`src/rtl/ctr_pkg.sv`:
```
// ============================================================================
//  Package : ctr_pkg
//  Purpose : Shared constants and helpers for the prescaled up/down counter.
//            DIR_UP / DIR_DOWN encode the 'dir' input. clog2_min1 sizes
//            the prescaler so that DIV=1 still gets a 1-bit register.
//  Rev     : 1.0  initial release
// ============================================================================
`default_nettype none

package ctr_pkg;

  localparam logic DIR_UP   = 1'b1;
  localparam logic DIR_DOWN = 1'b0;

  // Ceiling log2 with a floor of 1, so no register ever ends up zero width.
  function automatic int clog2_min1(input int value);
    int result;
    result = 0;
    while ((64'd1 << result) < 64'(value)) begin
      result = result + 1;
    end
    if (result < 1) begin
      result = 1;
    end
    return result;
  endfunction

endpackage : ctr_pkg

`default_nettype wire

```
`src/rtl/counter_presc_ud_tick_gen.sv`:
```
// ============================================================================
//  Module  : tick_gen
//  Purpose : Clock-enable prescaler. Counts enabled clk cycles and raises a
//            one-cycle strobe on the cycle whose edge rolls the prescaler
//            over (phase DIV-1). The strobe is combinational so the parent
//            can step its counter on that same edge and register the
//            visible tick alongside the new count.
//  Ports   : clk     in  system clock
//            rstn    in  synchronous reset, active low
//            en      in  advance the prescaler
//            restart in  return the prescaler to phase 0 (clear/load)
//            tick    out rollover strobe, valid for the current edge
//  Rev     : 1.0  initial release
// ============================================================================
`default_nettype none

module tick_gen
  import ctr_pkg::*;
#(
  parameter int DIV = 1048576,
  parameter int PW  = clog2_min1(DIV)
) (
  input  logic clk,
  input  logic rstn,
  input  logic en,
  input  logic restart,
  output logic tick
);

  localparam logic [PW-1:0] LAST = PW'(DIV - 1);

  logic [PW-1:0] p;
  logic          at_last;

  assign at_last = (p == LAST);
  // Restart wins over a rollover landing on the same edge.
  assign tick    = en & at_last & ~restart;

  always_ff @(posedge clk) begin
    if (!rstn) begin
      p <= '0;
    end else if (restart) begin
      p <= '0;
    end else if (en) begin
      if (at_last) begin
        p <= '0;
      end else begin
        p <= p + 1'b1;
      end
    end
  end

endmodule : tick_gen

`default_nettype wire

```
`src/rtl/counter_presc_ud.sv`:
```
// ============================================================================
//  Module  : counter_presc_ud
//  Purpose : W-bit up/down counter bounded by MAX_VAL, stepped once every
//            DIV enabled clk cycles, with synchronous clear and load and a
//            registered terminal-count pulse.
//  Ports   : clk       in  system clock
//            rstn      in  synchronous reset, active low
//            en        in  count enable (prescaler and counter)
//            dir       in  1 = up, 0 = down (sampled on stepping edges)
//            clr       in  clear counter and prescaler
//            load      in  load load_val (clamped to MAX_VAL)
//            load_val  in  value to load
//            data      out current count
//            tick      out one cycle high after each prescaler rollover
//            tc        out one cycle high after each wrap/saturating hit
//  Config  : CTR_SATURATE_EN defined -> hold at the bound instead of wrap.
//  Rev     : 1.0  initial release
// ============================================================================
`default_nettype none

module counter_presc_ud
  import ctr_pkg::*;
#(
  parameter int W       = 9,
  parameter int DIV     = 1048576,
  parameter int MAX_VAL = 2**W - 1
) (
  input  logic         clk,
  input  logic         rstn,
  input  logic         en,
  input  logic         dir,
  input  logic         clr,
  input  logic         load,
  input  logic [W-1:0] load_val,
  output logic [W-1:0] data,
  output logic         tick,
  output logic         tc
);

  localparam int          PW    = clog2_min1(DIV);
  localparam logic [W-1:0] TOP  = W'(MAX_VAL);

  logic         step;
  logic [W-1:0] load_clamped;

  tick_gen #(
    .DIV (DIV),
    .PW  (PW)
  ) u_tick_gen (
    .clk     (clk),
    .rstn    (rstn),
    .en      (en),
    .restart (clr | load),
    .tick    (step)
  );

  assign load_clamped = (load_val > TOP) ? TOP : load_val;

  always_ff @(posedge clk) begin
    if (!rstn) begin
      data <= '0;
      tick <= 1'b0;
      tc   <= 1'b0;
    end else if (clr) begin
      data <= '0;
      tick <= 1'b0;
      tc   <= 1'b0;
    end else if (load) begin
      data <= load_clamped;
      tick <= 1'b0;
      tc   <= 1'b0;
    end else begin
      // step is already gated by en inside the prescaler.
      tick <= step;
      tc   <= 1'b0;
      if (step) begin
        if (dir == DIR_UP) begin
          if (data == TOP) begin
`ifdef CTR_SATURATE_EN
            data <= TOP;
`else
            data <= '0;
`endif
            tc   <= 1'b1;
          end else begin
            data <= data + 1'b1;
          end
        end else begin
          if (data == '0) begin
`ifdef CTR_SATURATE_EN
            data <= '0;
`else
            data <= TOP;
`endif
            tc   <= 1'b1;
          end else begin
            data <= data - 1'b1;
          end
        end
      end
    end
  end

endmodule : counter_presc_ud

`default_nettype wire

```
`config.mk`:
```
export PLATFORM = asap7
export DESIGN_NAME = counter_presc_ud
export DESIGN_NICKNAME = d
export VERILOG_FILES = /design/src/rtl/ctr_pkg.sv /design/src/rtl/counter_presc_ud_tick_gen.sv /design/src/rtl/counter_presc_ud.sv
export SDC_FILE = /design/constraint.sdc
export NUM_CORES = 1
export LEC_CHECK = 0
export BUFFER_PORTS_ARGS = -buffer_cell BUFx2_ASAP7_75t_R
export CORE_MARGIN = 2
export CORE_UTILIZATION = 62
export CORNER = BC
export CTS_CLUSTER_SIZE = 24
export DETAILED_ROUTE_END_ITERATION = 8
export GPL_TIMING_DRIVEN = 0
export PLACE_DENSITY_LB_ADDON = 0.08
export SYNTH_ARGS = -nofsm -noshare
export SYNTH_HDL_FRONTEND = slang
export SYNTH_SLANG_ARGS = --single-unit
```
`constraint.sdc`:
```
# times in ps, capacitances in fF
create_clock -name clk -period 390 [get_ports clk]
set_input_delay 39 -clock clk [delete_from_list [all_inputs] [get_ports clk]]
set_output_delay 39 -clock clk [all_outputs]
set_load 10 [all_outputs]
```
==> results of run 1 <==
==> area by class of cell <==
| class | count | area share (%) |
|---|---|---|
| timing repair buffer | 25 | 6.18 |
| clock buffer | 8 | 2.27 |
| multi-input combinational | 146 | 51.6 |
| sequential | 31 | 30.6 |
| tap | 46 | 4.55 |
| inverter | 20 | 2.97 |
| buffer | 7 | 1.78 |
==> metal layers <==
metal	track usage (%)	part of all wire [%]	up-vias
M1	-	-	785
M2	11.4	39	1043
M3	11.7	49	118
M4	1.80	7.9	20
M5	2.15	3.7	0
M6	0	0	0
M7	0	0	-
==> kinds of logic after synthesis <==
logic type	Yosys count	synth area share (%)
compound gates	38	18.5
xor+xnor	8	5.00
flops	31	35.2
simple gates	100	35.9
buf+inv	27	5.45
==> per-stage QoR <==
stage | worst slack (ps) | instance area (um2) | power (mW) | util, % | cells
2_1_floorplan | 169 | 25.7 | 0.157 | - | 204
3_3_place_gp | 163 | 28.8 | 0.165 | 72.8 | 275
3_5_place_dp | 161 | 28.8 | 0.166 | 72.8 | 275
4_1_cts | 163 | 29.5 | 0.236 | 74.5 | 283
5_1_grt | 157 | 29.5 | 0.241 | 74.5 | 283
6_report | 162 | 29.5 | 0.236 | 74.5 | 283
==> how the worst min path moves through the flow <==
stage | startpoint | endpoint | slack [ps] | depth (start not counted)
5_1_grt | load_val[6] | data[6]$_SDFFE_PP0P_ | 25 | 3
3_3_place_gp | u_tick_gen.p[14]$_SDFFE_PP0P_ | u_tick_gen.p[14]$_SDFFE_PP0P_ | 39 | 1
4_1_cts | load_val[6] | data[6]$_SDFFE_PP0P_ | 25 | 3
6_report | load_val[6] | data[6]$_SDFFE_PP0P_ | 26 | 3
2_1_floorplan | u_tick_gen.p[14]$_SDFFE_PP0P_ | u_tick_gen.p[14]$_SDFFE_PP0P_ | 37 | 1
3_5_place_dp | u_tick_gen.p[14]$_SDFFE_PP0P_ | u_tick_gen.p[14]$_SDFFE_PP0P_ | 39 | 1
==> sequential cells by signal, indices dropped and copies added (netlist names) <==
name,cells
data,9
tick,1
tc,1
u_tick_gen.p,20
==> worst max-delay path, stage by stage (launching register included) <==
cell and delay, ps:
DFFHQNx1 50, OR3x1 27, OR5x1 33, BUFx3 19
OR5x2 49, XOR2x2 28, AND2x2 14
==> layout by cell type, fill, tap and decap left out, drive strengths merged, types with 6 or more instances in the layout <==
cell	n
OAI21	6
NOR2	6
AND3	25
BUF	40
OR2	6
OR3	20
AND2	16
DFFHQN	31
NAND2	15
INV	20
AO32	7
AO21	9
==> power breakdown <==
part	internal (mW)	switching, mW
combinational	0.0179	0.0202
sequential	0.121	0.00232
clock	0.0327	0.0416
total	0.172	0.0642
==> impl_metrics.csv, run 1 <==
group,metric,value,unit
floorplan,io_pins,26,
routing,viasPerCell,6.95,
pwr,ir_worst_vdd,2530,uV
clocking,postCtsHoldBufs,0,
clocking,cts_made_buffers,5,
setup_path,cp.arrival,258,ps
floorplan,coreArea,39.6,um2
setup_path,worst_r2r_path_depth,6,
sta,drv_slew,0,
finish,drive_gt1_share,35.0,%
finish,syn_to_final_growth,14.9,%
setup_path,crit_end,"u_tick_gen.p[12]$_SDFFE_PP0P_",
clocking,path_clk_slew,22,ps
synth,ys_warn_count,1,
synth,synth-main-ff-cell,"DFFHQNx1",
sta,finalClockSkew,2.99,ps
synth,ys_types,32,
routing,drt-initial-drc-count,32,
setup_path,timing.reg2reg.setup_slack,162,ps
synth,avgSynthCellArea,0.126,um2
sta,fin_setup_tns,0,ps
placed_design,dp_hpwl,391,um
floorplan,rows,23,
synth,yosys-top-cells-count,"31 x DFFHQNx1, 25 x AND3x1, 20 x INVx1, 18 x OR3x1, 16 x AND2x2",
routing,wl_m3,244,um
global_route,grt_remaining_overflow,0,
clocking,clockRootBuffer,"BUFx2",
pwr,leakage,17.7,nW
sta,hold_slack,25.5,ps
synth,synthCells,204,
run,drv_cap,0,
setup_path,cp_max_fo,8,
routing,drt-pass1-iter-count,2,
routing,drt-total-wl,493,um
global_route,grt_pass1_wl,808,um
synth,synth.most_common_cell,"DFFHQNx1",
finish,final_nets,251,
routing,wl_m2,191,um
routing,drc,0,
global_route,grt_usage,5.60,%
sta,setup_viol,0,
pwr,power_density,7990,nW/um2
clocking,clock-sinks,31,
setup_path,r2r-end,"u_tick_gen.p[12]$_SDFFE_PP0P_",
clocking,clockBufferDepth,2,
setup_path,required,420,ps
floorplan,fp.dieW,10.4,um
clocking,cts-resized-gates,0,
synth,syn_nets,219,
setup_path,critPathLaunchType,"flip-flop",
setup_path,crit_type,"reg2reg",
min_path,hp-class,"in2reg",
setup_path,critPathCaptureType,"flip-flop",
finish,nFillCells,211,
sta,tightest_slew,44.1,ps
floorplan,die_area,109,um2
routing,vias,1966,
finish,multiInputGateArea,15.2,um2
routing,wl_m4,39,um
clocking,ctsHtreeMaxLevel,2,
synth,ys_seq_area_share,35.2,%
sta,fin_crit,228,ps
routing,postRouteAntennaNets,0,
sta,final.period_utilization,58.4,%
clocking,cts_tree,"done",
synth,synth_area,25.7,um2
run_status,status,"complete, no violations",
sta,slew_headroom,86.2,%
clocking,cts_setup_buffers,0,
global_route,grt_pass1_vias,1838,
synth,synthArstFlopShare,0,%
global_route,grt_max_degree,11,
synth,yosys-top-cells-area,"DFFHQNx1 35%, AND3x1 8.5%, OR3x1 6.1%, AND2x2 5.5%, NAND2x1 5.1%",
setup_path,cp-startpoint,"u_tick_gen.p[2]$_SDFFE_PP0P_",
placed_design,place_congestion,0.570,
clocking,clk_latency,37,ps
placed_design,port_buffers,25,
finish,antennaDiodeCount,0,
setup_path,timing.rr.start,"u_tick_gen.p[2]$_SDFFE_PP0P_",
sta,hold_viol_final,0,
floorplan,die_h,10.4,um
synth,synth_top_area_share,35.2,%
sta,max_freq,4390,MHz
routing,wire_per_inst,1.74,um
synth,yosys_register_bits,31,
finish,seq_area,9.04,um2
synth,synth_top_cell_by_area,"DFFHQNx1",
sta,rsz0062_at_grt,"no",
floorplan,initial_core_util,64.8,%
No activity file was read; power rests on OpenSTA's default activity.
==> inputs of run 2 (changes only) <==
--- a/config.mk
+++ b/config.mk
@@ -7,7 +7,7 @@
 export LEC_CHECK = 0
 export BUFFER_PORTS_ARGS = -buffer_cell BUFx2_ASAP7_75t_R
 export CORE_MARGIN = 2
-export CORE_UTILIZATION = 62
+export CORE_UTILIZATION = 52
 export CORNER = BC
 export CTS_CLUSTER_SIZE = 24
 export DETAILED_ROUTE_END_ITERATION = 8
==> constraint.sdc (replaced) <==
# times in ps, capacitances in fF
create_clock -name clk -period 190 [get_ports clk]
set_input_delay 19 -clock clk [delete_from_list [all_inputs] [get_ports clk]]
set_output_delay 19 -clock clk [all_outputs]
set_load 10 [all_outputs]
==> run 2 against run 1 <==
Compared with the run above:
- the flow now finishes with violations (negative setup slack)
- maximum frequency is 15% higher
- total power is 110% higher
- critical path type unchanged
- global-route usage is 0.080 points lower
- hold slack lost 19 ps
- utilization is 6.1 points lower
==> impl_metrics.csv, run 2 (synthesized netlist as in run 1, its figures left out) <==
group,metric,value,unit
sta,hold_viol_final,0,
sta,rsz0062_at_grt,"yes",
clocking,cts_made_buffers,5,
floorplan,die_area,122,um2
sta,slew_headroom,86.2,%
routing,wire_per_inst,1.78,um
setup_path,cp_max_fo,4,
pwr,ir_worst_vdd,3390,uV
pwr,power_density,15600,nW/um2
clocking,cts_tree,"done",
floorplan,die_h,11.0,um
finish,top_regs,"u_tick_gen.p x20, data x9",
finish,mostFrequentLayoutCells,"37 x BUFx2, 31 x DFFHQNx1, 24 x AND3x1, 23 x BUFx3, 20 x INVx1",
clocking,ctsHtreeMaxLevel,2,
routing,drt-initial-drc-count,58,
sta,drv_slew,0,
floorplan,rows,25,
placed_design,dp_hpwl,397,um
finish,syn_to_final_growth,25.3,%
sta,fin_ws,-8.28,ps
min_path,hp-class,"in2reg",
placed_design,place_inst,279,
clocking,clock-sinks,31,
clocking,clockRootBuffer,"BUFx2",
sta,setup_viol,13,
finish,regMostFlops,"u_tick_gen.p",
sta,fin_crit,198,ps
floorplan,io_pins,26,
finish,drive_gt1_share,42.7,%
floorplan,fp.dieW,11.0,um
routing,drc,0,
routing,drt-total-wl,553,um
setup_path,critPathLaunchType,"flip-flop",
clocking,clockBufferDepth,2,
finish,final_nets,274,
finish,layout_commonest_cell,"BUFx2",
routing,drt-pass1-iter-count,4,
placed_design,place_ws,-28.9,ps
placed_design,place_congestion,0.584,
routing,vias,2020,
run,drv_cap,0,
routing,wl_m3,255,um
finish,fin_util,68.4,%
placed_design,port_buffers,25,
global_route,grt_remaining_overflow,0,
sta,fin_setup_tns,-52.8,ps
run_status,status,"finished, violations left",
routing,wl_m2,223,um
floorplan,coreArea,47.0,um2
finish,largest_register_ffs,20,
setup_path,crit_type,"reg2reg",
finish,instances_no_fill,310,
floorplan,initial_core_util,54.6,%
global_route,grt_pass1_wl,895,um
global_route,grt_pass1_vias,1917,
routing,wl_m4,46,um
sta,tightest_slew,44.0,ps
clocking,path_clk_slew,22,ps
setup_path,required,219,ps
finish,nFillCells,279,
sta,finalClockSkew,2.76,ps
finish,antennaDiodeCount,0,
global_route,grt_max_degree,11,
setup_path,cp.arrival,228,ps
sta,max_freq,5040,MHz
sta,final.period_utilization,104,%
setup_path,critPathCaptureType,"flip-flop",
routing,postRouteAntennaNets,0,
clocking,clk_latency,37,ps
routing,viasPerCell,6.52,
run_status,violations,"negative setup slack",
pwr,p_total,502,uW
pwr,leakage,21.6,nW
global_route,grt_usage,5.52,%
[run 2: metal layers]
layer | share of wire [%] | global-route usage, % | vias up
M2 | 40 | 12.6 | 1064
M3 | 46 | 10.2 | 103
M6 | 0 | 0 | 0
M4 | 8.3 | 2.12 | 22
M5 | 4.9 | 1.98 | 0
M7 | 0 | 0 | -
M1 | - | - | 831
[run 2: layout make-up]
class	instances	area [um2]	share of cell area, %
sequential	31	9.04	28.1
inverter	20	0.875	2.72
buffer	6	0.510	1.59
timing repair buffer	49	3.98	12.4
multi-input combinational	146	15.6	48.4
tap	50	1.46	4.53
clock buffer	8	0.744	2.31
[run 2: power breakdown]
part	total [mW]	switching (mW)	internal, mW
clock	0.168	0.0838	0.0841
sequential	0.253	0.00482	0.248
combinational	0.0812	0.0424	0.0388
[run 2: worst max-delay path, cell delays in order (launching register included)]
cell and delay, ps:
DFFHQNx1 42, OR3x1 25, OR5x1 37, BUFx3 18
OR4x2 30, XOR2x2 25, AND2x2 14
[run 2: path summary, 6_finish.rpt]
kind	from	to	slack [ps]	cells past startpoint
max	u_tick_gen.p[3]$_SDFFE_PP0P_	u_tick_gen.p[11]$_SDFFE_PP0P_	-8	6
max reg2reg	u_tick_gen.p[3]$_SDFFE_PP0P_	u_tick_gen.p[11]$_SDFFE_PP0P_	-8	6
min	load_val[4]	data[4]$_SDFFE_PP0P_	6	3
min reg2reg	u_tick_gen.p[14]$_SDFFE_PP0P_	u_tick_gen.p[14]$_SDFFE_PP0P_	41	1
[run 2: what timing repair did]
item / in CTS / in global routing
gates resized for setup: 5 / 6
endpoints found under the setup margin: 14 / 18
hold buffers: 0 / 0
cloned: 0 / 1
setup buffers: 16 / 7
pin swaps: 13 / 18
[run 2: through the flow]
step                      hold slack [ps]  area [um2]
after floorplan                      31.7        25.7
after global placement               38.9        28.9
after detailed placement             39.5        28.9
after CTS                            5.07        31.2
after global routing                 5.35        32.2
final                                6.28        32.2
==> inputs of run 3 (changes only) <==
--- a/config.mk
+++ b/config.mk
@@ -6,9 +6,10 @@
 export NUM_CORES = 1
 export LEC_CHECK = 0
 export BUFFER_PORTS_ARGS = -buffer_cell BUFx2_ASAP7_75t_R
-export CORE_MARGIN = 2
+export CORE_MARGIN = 1
 export CORE_UTILIZATION = 52
 export CORNER = BC
+export CTS_BUF_LIST = BUFx8_ASAP7_75t_R BUFx16f_ASAP7_75t_R
 export CTS_CLUSTER_SIZE = 24
 export DETAILED_ROUTE_END_ITERATION = 8
 export GPL_TIMING_DRIVEN = 0
==> run 3 against run 2 <==
Compared with the run above:
- the run still ends with negative setup slack unresolved
- maximum frequency is 1.1% higher
- die area shrank 33%
- utilization fell by 0.71 points
- hold slack better by 3.3 ps
- highest routed layer unchanged
==> impl_metrics.csv, run 3 (synthesized netlist as in run 1, its figures left out) <==
group,metric,value,unit
setup_path,cp.arrival,224,ps
sta,final.period_utilization,103,%
clocking,clockRootBuffer,"BUFx8",
routing,wire_per_inst,1.67,um
sta,hold_viol_final,0,
min_path,hp-class,"in2reg",
sta,rsz0062_at_grt,"yes",
sta,drv_slew,0,
placed_design,dp_hpwl,379,um
floorplan,die_area,81.4,um2
finish,largest_register_ffs,20,
global_route,grt_usage,7.93,%
setup_path,timing.reg2reg.setup_slack,-6,ps
setup_path,crit_buf_inv,1,
setup_path,critPathLaunchType,"flip-flop",
setup_path,required,218,ps
setup_path,cp_max_fo,4,
sta,tightest_slew,42.0,ps
sta,fin_crit,196,ps
finish,regMostFlops,"u_tick_gen.p",
routing,viasPerCell,6.70,
clocking,clock-sinks,31,
setup_path,cpLargestDelayFamily,"simple AND/OR/NAND/NOR gates",
global_route,grt_max_degree,11,
routing,drt-initial-drc-count,36,
finish,drive_gt1_share,39.8,%
finish,final_nets,265,
floorplan,fp.dieW,9.02,um
finish,mostFrequentLayoutCells,"30 x BUFx2, 30 x DFFHQNx1, 25 x AND3x1, 20 x INVx1",
finish,syn_to_final_growth,24.0,%
pwr,power_density,20200,nW/um2
sta,fin_ws,-6.04,ps
clocking,ctsHtreeMaxLevel,2,
sta,setup_viol,6,
finish,antennaDiodeCount,0,
pwr,ir_worst_vdd,5610,uV
routing,postRouteAntennaNets,0,
run_status,status,"finished, violations left",
clocking,clockBufferDepth,2,
global_route,grt_remaining_overflow,0,
placed_design,port_buffers,25,
sta,slew_headroom,86.9,%
routing,drc,0,
clocking,cts_made_buffers,5,
routing,vias,2018,
floorplan,die_h,9.02,um
pwr,leakage,21.0,nW
finish,top_regs,"u_tick_gen.p x20, data x9",
clocking,postCtsHoldBufs,0,
setup_path,crit_type,"reg2reg",
global_route,grt_pass1_wl,809,um
setup_path,critPathCaptureType,"flip-flop",
floorplan,rows,25,
setup_path,max_stage_delay,39,ps
run_status,violations,"negative setup slack",
placed_design,place_ws,-29.6,ps
sta,finalClockSkew,1.65,ps
placed_design,place_congestion,0.570,
floorplan,coreArea,47.0,um2
global_route,grt_pass1_vias,1864,
floorplan,initial_core_util,54.6,%
setup_path,path_cells,"BUFx3, OR4x1, OR3x2, OR3x2, OR4x1, NOR2x1",
placed_design,placed_area,28.9,um2
run,drv_cap,0,
clocking,clk_latency,35,ps
setup_path,critPathSlowestCell,"DFFHQNx1",
routing,drt-pass1-iter-count,4,
clocking,cts_tree,"done",
sta,max_freq,5100,MHz
finish,final_area,31.8,um2
floorplan,io_pins,26,
clocking,path_clk_slew,12,ps
routing,drt-total-wl,504,um
## run 3: power breakdown
part	switching [mW]	internal, mW	total [mW]
logic	0.0414	0.0373	0.0787
registers	0.00486	0.251	0.256
clock network	0.0961	0.213	0.309
## run 3: what timing repair did
item	4_1_cts	5_1_grt
gates resized for setup	5	1
setup endpoints to repair	12	13
pin swaps	10	8
setup buffers	10	5
## run 3: area by class of cell
class	count	area [um2]
multi-input cells	146	15.3
fillers	258	15.2
flip-flops and latches	31	9.05
repair buffers	40	3.13
clock buffers	8	1.55
well taps	50	1.46
inverters	20	0.875
plain buffers	6	0.510
## run 3: tightest hold or removal path, cell delays in order
cell and delay [ps]:
BUFx2 10, AO22x1 14, AO32x1 13
## run 3: per-stage QoR
| stage | instances | setup TNS, ps | hold slack (ps) | utilization, % | power [mW] |
|---|---|---|---|---|---|
| 2_1_floorplan | 204 | -81.8 | 31.7 | - | 0.323 |
| 4_1_cts | 297 | -29.6 | 9.92 | 66.9 | 0.644 |
| 5_1_grt | 301 | -55.9 | 9.82 | 67.7 | 0.655 |
| 6_report | 301 | -26.8 | 9.62 | 67.7 | 0.643 |
| 3_3_place_gp | 279 | -157 | 38.9 | 61.6 | 0.339 |
| 3_5_place_dp | 279 | -191 | 38.9 | 61.6 | 0.341 |
## run 3: routing by layer
metal  up-vias  wire length [um]  track usage (%)
M1         813                 -                -
M3         122               236             15.5
M4          24                50             3.18
M6           0                 0                0
M5           0                20             2.18
M2        1059               197             17.7
M7           -                 0                0
## run 3: worst paths after layout
check / startpoint / endpoint / cells after the start
setup / recovery: u_tick_gen.p[3]$_SDFFE_PP0P_ / tc$_SDFF_PP0_ / 6
hold / removal: load_val[4] / data[4]$_SDFFE_PP0P_ / 3
setup reg to reg: u_tick_gen.p[3]$_SDFFE_PP0P_ / tc$_SDFF_PP0_ / 6
hold reg to reg: u_tick_gen.p[14]$_SDFFE_PP0P_ / u_tick_gen.p[14]$_SDFFE_PP0P_ / 1
